==> src/rtl/alu_nibble_sequencer.sv <==
// Sequences a wide ALU op through one 4-bit 74181-style slice, LS nibble first, rippling carry.
// Valid NIBBLES edges after accept; result held under out_ready backpressure, in_ready low while busy.
module alu_nibble_sequencer #(
    parameter  int NIBBLES = 4,
    localparam int W       = 4 * NIBBLES,
    localparam int IDX_W   = (NIBBLES > 1) ? $clog2(NIBBLES) : 1
) (
    input  logic         clk,
    input  logic         rst,
    input  logic         in_valid,
    output logic         in_ready,
    input  logic [W-1:0] op_a,
    input  logic [W-1:0] op_b,
    input  logic [3:0]   op_s,
    input  logic         op_m,
    input  logic         op_cn,
    output logic [3:0]   slice_a,
    output logic [3:0]   slice_b,
    output logic [3:0]   slice_s,
    output logic         slice_m,
    output logic         slice_cn,
    input  logic [3:0]   slice_f,
    input  logic         slice_cout,
    input  logic         slice_eq,
    output logic         out_valid,
    input  logic         out_ready,
    output logic [W-1:0] out_f,
    output logic         out_cout,
    output logic         out_eq
);

    typedef enum logic [1:0] {IDLE, RUN, DONE} state_t;

    state_t                    state_q;
    logic [NIBBLES-1:0][3:0]   a_q;
    logic [NIBBLES-1:0][3:0]   b_q;
    logic [NIBBLES-1:0][3:0]   f_q;
    logic [3:0]                s_q;
    logic                      m_q;
    logic                      carry_q;
    logic                      eq_q;
    logic [IDX_W-1:0]          idx_q;
    logic                      in_ready_q;
    logic                      out_valid_q;

    always_ff @(posedge clk or posedge rst) begin
        if (rst) begin
            state_q     <= IDLE;
            a_q         <= '0;
            b_q         <= '0;
            f_q         <= '0;
            s_q         <= 4'h0;
            m_q         <= 1'b0;
            carry_q     <= 1'b1;
            eq_q        <= 1'b0;
            idx_q       <= '0;
            in_ready_q  <= 1'b1;
            out_valid_q <= 1'b0;
        end else begin
            case (state_q)
                IDLE: begin
                    if (in_valid) begin
                        a_q        <= op_a;
                        b_q        <= op_b;
                        s_q        <= op_s;
                        m_q        <= op_m;
                        carry_q    <= op_cn;
                        eq_q       <= 1'b1;
                        idx_q      <= '0;
                        in_ready_q <= 1'b0;
                        state_q    <= RUN;
                    end
                end
                RUN: begin
                    f_q[idx_q] <= slice_f;
                    carry_q    <= slice_cout;
                    eq_q       <= eq_q & slice_eq;
                    // idx parks on the last nibble rather than wrapping
                    if (idx_q == IDX_W'(NIBBLES - 1)) begin
                        out_valid_q <= 1'b1;
                        state_q     <= DONE;
                    end else begin
                        idx_q <= idx_q + IDX_W'(1);
                    end
                end
                DONE: begin
                    if (out_ready) begin
                        out_valid_q <= 1'b0;
                        in_ready_q  <= 1'b1;
                        state_q     <= IDLE;
                    end
                end
                default: begin
                    out_valid_q <= 1'b0;
                    in_ready_q  <= 1'b1;
                    state_q     <= IDLE;
                end
            endcase
        end
    end

    assign in_ready  = in_ready_q;
    assign out_valid = out_valid_q;
    assign out_f     = f_q;
    assign out_cout  = carry_q;
    assign out_eq    = eq_q;

    // Operand nibbles are forced to zero outside RUN so the slice sees a quiet bus
    assign slice_a  = (state_q == RUN) ? a_q[idx_q] : 4'h0;
    assign slice_b  = (state_q == RUN) ? b_q[idx_q] : 4'h0;
    assign slice_s  = s_q;
    assign slice_m  = m_q;
    assign slice_cn = carry_q;

endmodule

==> config.mk <==
export PLATFORM = ihp-sg13g2
export DESIGN_NAME = alu_nibble_sequencer
export DESIGN_NICKNAME = d
export VERILOG_FILES = /design/src/rtl/alu_nibble_sequencer.sv
export SDC_FILE = /design/constraint.sdc
export NUM_CORES = 1
export LEC_CHECK = 0
export BUFFER_PORTS_ARGS = -buffer_cell sg13g2_buf_4
export CORE_UTILIZATION = 39
export CTS_BUF_LIST = sg13g2_buf_16
export CTS_CLUSTER_SIZE = 6
export DETAILED_ROUTE_END_ITERATION = 10
export PLACE_DENSITY = 0.67
export RECOVER_POWER = 50
export SLEW_MARGIN = 20
export SYNTH_ARGS = -nofsm -noshare
export SYNTH_HDL_FRONTEND = slang
export SYNTH_SLANG_ARGS = --single-unit
==> constraint.sdc <==
create_clock -name clk -period 4 [get_ports clk]
set_clock_uncertainty 0.1 [all_clocks]
set_input_delay 1 -clock clk [delete_from_list [all_inputs] [get_ports clk]]
set_output_delay 1 -clock clk [all_outputs]
set_load 0.02 [all_outputs]
# [Word level (Yosys, flattened, before mapping)]
# Cells that the tools add are included.
[totals] ram_bits=0 mem_count=0 latchBits=0 word_cells=68 inputBits=48 register_bits=61 romBits=0 out_inout_bits=34
[op_classes] add_sub_neg=1 shifts=0 mux=26 eq_ne=7 mul=0 reduce_logical=9 n_lt_le_gt_ge=2 div=0 n_bitwise=3
[ops] op="$mux 4" n=5
[ops] op="$bmux 4 s2" n=2
[ops] op="$bwmux 16" n=1
[ops] op="$reduce_and 3->1" n=4
[ops] op="$mux 2" n=5
[ops] op="$demux 4 s2" n=1
[ops] op="$ne 2x2->1 const B" n=4
[ops] op="$mux 1" n=6
[ops] op="$pmux 1 s3" n=2
[ops] op="$pmux 2 s3" n=1
[ops] op="$eq 2x2->1 const B" n=2
[ops] op="$pmux 1 s2" n=2
[ops] op="$pmux 2 s2" n=1
[ops] op="$reduce_and 2->1" n=2
[ops] op="$lt 2x3->1 const B" n=1
[ops] op="$add 2x1->2 const B" n=1
[ops] op="$eq 2x1->1 const B" n=1
[ops] op="$ge 2x1->1 const B" n=1
[ops] op="$logic_not 2->1" n=1
[ops] op="$not 1->1" n=2
[ops] op="$reduce_bool 2->1" n=1
[ops] op="$and 1x1->1" n=1
[ops] op="$logic_and 1x1->1" n=1

# [Longest topological paths before layout]
# Gate-level depths: netlist of the first run.
[logic_depth] ltp_word=5 mapped_depth=5 depth_no_buf=3

# [Worst setup path before layout of the first run]
# Ideal clock, no wire load.
[synth_timing] path_type="reg-to-output" start="register idx_q[0]" end="output port slice_a[0]" slack_ns=2.152 arrival_ns=0.748 n_path_buf=1 path_stages_with_launch=4 t_required_ns=2.900 cell_sequence="dfrbpq_1 buf_2 mux4_1 and2_1"
[synth_between] elab_chain_len=3
[synth_rtl] item="start: declaration" line="42" rtl="logic [IDX_W-1:0] idx_q;"
[synth_rtl] item="start signal: assignment" line="83" rtl="idx_q <= idx_q + IDX_W'(1);"
[synth_rtl] item="$bmux 4 s2" line="109" rtl="assign slice_a = (state_q == RUN) ? a_q[idx_q] : 4'h0;"
[synth_rtl] item="$mux 4 (not written as such)" line="109"
[synth_rtl] item="$mux 4" line="109"
[synth_rtl] item="end: declaration" line="17" rtl="output logic [3:0] slice_a,"
# Every way passes these cells. The select of a mux whose other input is x is not followed.

# [Final worst setup path of the first run]
[layout_timing] start="register idx_q[0]" end="output port slice_b[2]"
[layout_between] elab_chain_len=3
[layout_rtl] item="$bmux 4 s2" line="110" rtl="assign slice_b = (state_q == RUN) ? b_q[idx_q] : 4'h0;"
[layout_rtl] item="$mux 4 (not written as such)" line="110"
[layout_rtl] item="$mux 4" line="110"
[layout_rtl] item="end: declaration" line="18" rtl="output logic [3:0] slice_b,"
# Every way passes these cells. The select of a mux whose other input is x is not followed.

==> run metrics, run 1 <==
pwr/cell area=roughly 460 nW/um2; commonest non-fill, non-tap cells in the layout=61 x dfrbpq_1, 53 x mux2_1, 52 x buf_4; Final period util=0.614; die span in y=145 um; final WL=roughly 8600 um; CTS root buf=buf_16; post-CTS setup buffer count=0; combinational power share=0.274; Core Rows=28; switching share of power=0.225; grt ovf=0; routed len/inst=approximately 30 um; Starting Density=0.407; Psw=~680 uW; hold_ws=between 0.2 and 0.25 ns; Worst setup EP type=output pin; clock buffer depth=2; DRT iter0 DRCs=74; unrepaired setup endpoints after global routing=no; main combinational cell family by area after synthesis=multiplexers; number of vias in the routed layout=1629; CP most frequent cell=buf_1; DP Wirelength=6820 um; DR pass1 iterations=4; synth-to-layout area growth=38.3%; post-synthesis xor/xnor area fraction=0; clock slew seen by the registers of the worst setup and hold paths=around 0.02 ns; fin util=0.563; ratio of cells with drive above 1 in the final layout=0.243; Simple-Gate Fraction of Synth Area=0.0435; Cell Chain, Critical Path=buf_1 -> buf_1 -> mux4_1 -> and2_1 -> buf_4; TNS Setup=0 ns; Sink Count=around 60; TritonCTS clock tree=built; initial antenna violation count=0; startpoint types=register; commonest non-fill, non-tap cell in the layout=dfrbpq_1; Hold Path Class=reg -> reg; share of total power in the clock network=0.276; syn avg cell area=between 20 and 30 um2; pre-CTS WS=1.63 ns; Post-Synthesis Cells=roughly 170; Setup Crit Path Kind=reg -> out; internal power=between 2000 and 2500 uW; fmax=407 MHz; Seq cells post-synth=61; pins over their fanout limit=1; I/O Pins=82; minimum clock period=around 2.5 ns; core area=around 12000 um2; die area=roughly 21000 um2; CP max stage cell=mux4_1; failing checks=max-fanout violations; Worst EP arrival=1.36 ns; cell leakage power=between 0.3 and 0.4 uW; number of routed nets with antenna violations=0; part of the power in registers=0.450; global placement routability congestion=about 0.52; Max-cap violations=0; die width=around 140 um; Rel. slew slack=0.871; vias in the first global route=roughly 1900; H-Tree Level Count=4; Layout Nets=between 300 and 400; Clk Latency, worst-skew pair=0.21 ns; Crit path required time=between 2 and 3 ns; total power=3010 uW; hold buffers post-CTS=0; Netlist Area Pre-Place=roughly 4700 um2; DRC Markers=0; status=finished, violations left; count of warnings emitted by yosys=1; Tapcells=0; VDD IR max=about 3.1 mV; GRT Total Usage=0.0598; Synth cell types=20; routed vias/inst=approximately 5.7; Compound-Gate Fraction of Synth Area=0.0261; first-pass GRT wire length=approximately 13000 um; pin count of the biggest net entering global routing=17; Hold Vio Cnt, Final=0; multiplexer share of the synthesized area=0.268; Syn Nets=about 220; final count of pins violating max slew=0; CTS resizes=0; n_diodes=0; final worst slack=1.54 ns; max incr delay on CP=0.28 ns; TritonCTS Buffers=17; Setup-failing EPs final=0; IO Port Bufs=81; critical path fanouts, max=6; sequential area share after synthesis=0.633; Least-Margin Pin Slew=~0.32 ns
-- power by group through the flow --
| stage | Combinational, uW | Sequential, uW | Clock, uW |
|---|---|---|---|
| 2_1_floorplan | 539 | 1400 | 0 |
| 4_1_cts | 923 | 1370 | 840 |
| 5_1_grt | 900 | 1390 | 866 |
| 3_3_place_gp | 911 | 1370 | 0 |
| 6_report | 825 | 1350 | 830 |
| 3_5_place_dp | 922 | 1370 | 0 |
-- layer usage --
layer | global-route usage | routed length [um]
Metal2 | 0.129 | 3890
Metal3 | 0.112 | 4640
Metal4 | 0 | 34
Metal5 | 0 | 0
-- cell families after synthesis --
logic type / Yosys count
compound gates: 12
buf+inv: 16
flops: 61
mux: 61
simple gates: 23
-- registers in the layout (all words and copies together), names as in the netlist --
signal / cells
in_ready: 1
out_cout: 1
state_q: 2
idx_q: 2
slice_m: 1
b_q: 16
a_q: 16
out_eq: 1
out_valid: 1
out_f: 16
slice_s: 4
-- synth_stat cells --
library cell,n,area (um2)
nor2_1,1,7.26
a22oi_1,2,21.7
mux2_1,53,962
nor2b_2,1,12.7
nand2b_1,1,9.07
and3_1,1,12.7
o21ai_1,7,63.5
and2_1,8,72.6
mux4_1,8,305
nand3_1,2,18.1
buf_1,2,14.5
or2_1,1,9.07
nor2b_1,2,18.1
a21o_1,3,38.1
nor3_1,1,9.07
buf_8,1,23.6
nand2_1,5,36.3
buf_2,7,63.5
dfrbpq_1,61,2990
inv_1,6,32.7
-- worst max-delay path: cells and delay by family (launching register included) --
kind          cells  cell delay (ns)
buf+inv           3             0.57
mux               1             0.28
flops             1             0.20
simple gates      1             0.09
-- cell type report --
class	instances	area [um2]
timing repair buffer	101	1120
clock inverter	3	16.3
fill	578	5060
inverter	6	32.7
sequential	61	2990
clock buffer	17	771
multi-input combinational	96	1590
-- worst paths after layout --
kind                                        start               endpoint  slack [ns]  depth (start not counted)
max                          idx_q[0]$_DFFE_PP0P_             slice_b[2]        1.54                          5
min                          out_cout$_DFFE_PP1P_   out_cout$_DFFE_PP1P_        0.20                          2
max reg2reg                state_q[1]$_DFFE_PP0P_     b_q[5]$_DFFE_PP0P_        2.47                          5
min reg2reg                  out_cout$_DFFE_PP1P_   out_cout$_DFFE_PP1P_        0.20                          2
max in group asynchronous                     rst  out_f[14]$_DFFE_PP0P_        1.91                          5
min in group asynchronous                     rst    a_q[14]$_DFFE_PP0P_        1.17                          2
-- metrics by stage --
step	std cells	area [um2]
floorplan	173	4720
global placement	264	5940
CTS	284	6720
finish	284	6520
detailed placement	264	5940
global route	284	6520
No activity file was read; power rests on OpenSTA's default activity.
==> inputs of run 2 (changes only) <==
- ABC_AREA: not set -> 1
- PLACE_DENSITY: 0.67 -> 0.66
- clock period: 4 -> 2.49 ns (I/O delays scaled with it)
==> run 2 against run 1 <==
The flow still finishes with violations (max-fanout violations); sequential share of layout area fell by 1.9 points; count of clock-buffer cells in the layout did not move; core utilization fell by 1.0 points; via count grew 22%; routed wire length increased by 11%; critical path type unchanged; largest cell class unchanged.
==> run metrics, run 2 <==
max incr delay on CP=0.28 ns (about the same); clock buffer depth=2 (unchanged); Least-Margin Pin Slew=0.321 ns (was 0.323 ns); top cells by count, synth=61 x dfrbpq_1, 37 x nand2_1, 36 x nor2_1 (was 61 x dfrbpq_1, 53 x mux2_1, 8 x and2_1, 8 x mux4_1); DRT iter0 DRCs=86 (was 74); I/O Pins=82 (unchanged); Hold Vio Cnt, Final=0 (unchanged); routed vias/inst=5.33 (was 5.74); Final period util=0.833; vias in the first global route=2172 (was 1936); Syn Nets=305 (was 221); Hold Path Class=reg -> reg (unchanged); startpoint types=register (unchanged); core area=12300 um2 (was 11600 um2); pins over their fanout limit=1 (unchanged); Post-Synthesis Cells=257 (was 173); Max-cap violations=0 (unchanged); DRC Markers=0 (unchanged); fmax=around 480 MHz; cell leakage power=0.405 uW (was 0.379 uW); die area=21900 um2 (was 21000 um2); CTS root buf=buf_16 (unchanged); initial antenna violation count=0 (unchanged); Bufs and invs on worst path=3 (unchanged); syn avg cell area=19.4 um2 (was 27.3 um2); status=finished, violations left (unchanged); share of total power in the clock network=0.275 (was 0.276); final WL=9460 um (was 8560 um); Core Rows=29 (was 28); TritonCTS Buffers=17 (unchanged); Worst EP arrival=1.35 ns (was 1.36 ns); Area contributors post-synth=dfrbpq_1 60%, mux2_1 12%, nand2_1 5.4% (was dfrbpq_1 63%, mux2_1 20%, mux4_1 6.5%); commonest non-fill, non-tap cells in the layout=68 x buf_4, 61 x dfrbpq_1, 41 x nand2_1 (was 61 x dfrbpq_1, 53 x mux2_1, 52 x buf_4); cell taking the most area after synthesis=dfrbpq_1 (unchanged); CTS resizes=0 (unchanged); H-Tree Level Count=4 (unchanged); Tapcells=0 (unchanged); Cell Chain, Critical Path=buf_1 -> nand2_1 -> buf_1 -> o21ai_1 -> nor2_1 -> nor2_1 -> buf_4 (was buf_1 -> buf_1 -> mux4_1 -> and2_1 -> buf_4); Setup-failing EPs final=0 (unchanged); Layout Nets=419 (was 331); Sink Count=61 (unchanged); part of the power in registers=0.451 (was 0.450); grt ovf=0 (unchanged); Starting Density=0.405 (was 0.407); post-CTS setup buffer count=0 (unchanged); TNS Setup=0 ns (unchanged); Metal4 wire length=24 um (was 34 um); TritonCTS clock tree=built (unchanged); unrepaired setup endpoints after global routing=no (unchanged); die span in y=148 um (was 145 um); IO Port Bufs=81 (unchanged); switching share of power=0.251 (was 0.225); critical path's top delay family=buffers and inverters (unchanged); routed len/inst=25.4 um (was 30.1 um); global placement routability congestion=0.515 (was 0.516); Psw=1220 uW (was 676 uW); n_diodes=0 (unchanged); total power=4850 uW (was 3010 uW); Setup Crit Path Kind=reg -> out (unchanged); DR pass1 iterations=4 (unchanged); Seq cells post-synth=61 (unchanged); final count of pins violating max slew=0 (unchanged); sequential area share after synthesis=0.600 (was 0.633); die width=148 um (was 145 um); critical path fanouts, max=6 (unchanged); Metal2 Wirelength=5250 um (was 3890 um); synth-to-layout area growth=36.8% (was 38.3%); Worst setup EP type=output pin (unchanged); count leader, synth=dfrbpq_1 (unchanged); main flop type after synthesis=dfrbpq_1 (unchanged); Metal3 wire length=4190 um (was 4640 um); combinational power share=0.274 (about the same); DP Wirelength=7680 um (was 6820 um); GRT Total Usage=0.0617 (was 0.0598); commonest non-fill, non-tap cell in the layout=buf_4 (was dfrbpq_1); Synth cell types=18 (was 20); VDD IR max=8.23 mV (was 3.10 mV); Rel. slew slack=0.872 (was 0.871); pwr/cell area=712 nW/um2 (was 461 nW/um2); Clk Latency, worst-skew pair=0.21 ns (about the same); hold_ws=0.183 ns (was 0.201 ns); number of vias in the routed layout=1982 (was 1629); count of warnings emitted by yosys=1 (unchanged); number of routed nets with antenna violations=0 (unchanged); minimum clock period=2.07 ns; Netlist Area Pre-Place=4980 um2 (was 4720 um2); clock slew seen by the registers of the worst setup and hold paths=0.02 ns (about the same); Crit path required time=1.77 ns (was 2.90 ns); ratio of cells with drive above 1 in the final layout=0.237 (was 0.243); first-pass GRT wire length=14300 um (was 13400 um); hold buffers post-CTS=0 (unchanged); CP max stage cell=dfrbpq_1 (was mux4_1); failing checks=max-fanout violations (unchanged); pin count of the biggest net entering global routing=17 (unchanged); Synth top area share=0.600 (was 0.633); internal power=3630 uW (was 2330 uW)
-- run 2: cell types whose count changed after synthesis, moves of 4 or more --
cell / previous run / this run
o21ai_1: 7 / 29
nand2_1: 5 / 37
nor3_1: 1 / 8
mux4_1: 8 / 0
nand2_2: 0 / 4
inv_1: 6 / 22
a21oi_1: 0 / 4
mux2_1: 53 / 34
and2_1: 8 / 0
nor2_1: 1 / 36
-- run 2: final timing paths --
check / from / endpoint / slack (ns) / cells past startpoint
worst max-delay path: idx_q[1]$_DFFE_PP0P_ / slice_b[2] / 0.42 / 7
worst min-delay path: out_f[2]$_DFFE_PP0P_ / out_f[2]$_DFFE_PP0P_ / 0.18 / 2
worst max register to register: state_q[0]$_DFFE_PP0P_ / a_q[11]$_DFFE_PP0P_ / 1.20 / 5
worst min register to register: out_f[2]$_DFFE_PP0P_ / out_f[2]$_DFFE_PP0P_ / 0.18 / 2
max in group asynchronous: rst / slice_s[2]$_DFFE_PP0P_ / 1.01 / 4
min in group asynchronous: rst / b_q[6]$_DFFE_PP0P_ / 0.76 / 2
-- run 2: logic make-up (layout without fill, tap and decap cells) --
| logic type | Yosys count | in the layout | synth area share |
|---|---|---|---|
| simple gates | 91 | 91 | 0.141 |
| compound gates | 33 | 33 | 0.0601 |
| buf+inv | 38 | 153 | 0.0747 |
| mux | 34 | 34 | 0.124 |
| flops | 61 | 61 | 0.600 |
-- run 2: power groups by stage --
stage                     Combinational, uW  Clock [uW]  Sequential [uW]
final                                  1330        1330             2190
after global routing                   1470        1390             2240
after CTS                              1420        1350             2200
after detailed placement               1410           0             2210
after global placement                 1400           0             2210
after floorplan                         852           0             2240
-- run 2: worst min-delay path, cell delays in order (launching register included) --
cell and delay (ns):
dfrbpq_1 0.17, nand2_1 0.04, o21ai_1 0.04
-- run 2: stage by stage --
step	util	instance area, um2	instances	worst slack, ns
floorplan	-	4980	257	0.489
global placement	0.498	6130	352	0.735
detailed placement	0.498	6130	352	0.700
CTS	0.562	6920	372	0.472
global route	0.553	6810	372	0.301
finish	0.553	6810	372	0.416
-- run 2: area by class of cell --
| cell class | instances | area, um2 |
|---|---|---|
| Multi-Input combinational cell | 158 | 1600 |
| Sequential cell | 61 | 2990 |
| Clock inverter | 3 | 16.3 |
| Fill cell | 652 | 5500 |
| Clock buffer | 17 | 771 |
| Timing Repair Buffer | 107 | 1280 |
| Inverter | 26 | 156 |
-- run 2: per-layer routing --
metal,share of wire,up-vias,track usage
Metal1,-,1117,-
Metal3,0.44,10,0.0973
Metal5,0,-,0
Metal4,0.0025,0,0
Metal2,0.56,855,0.156
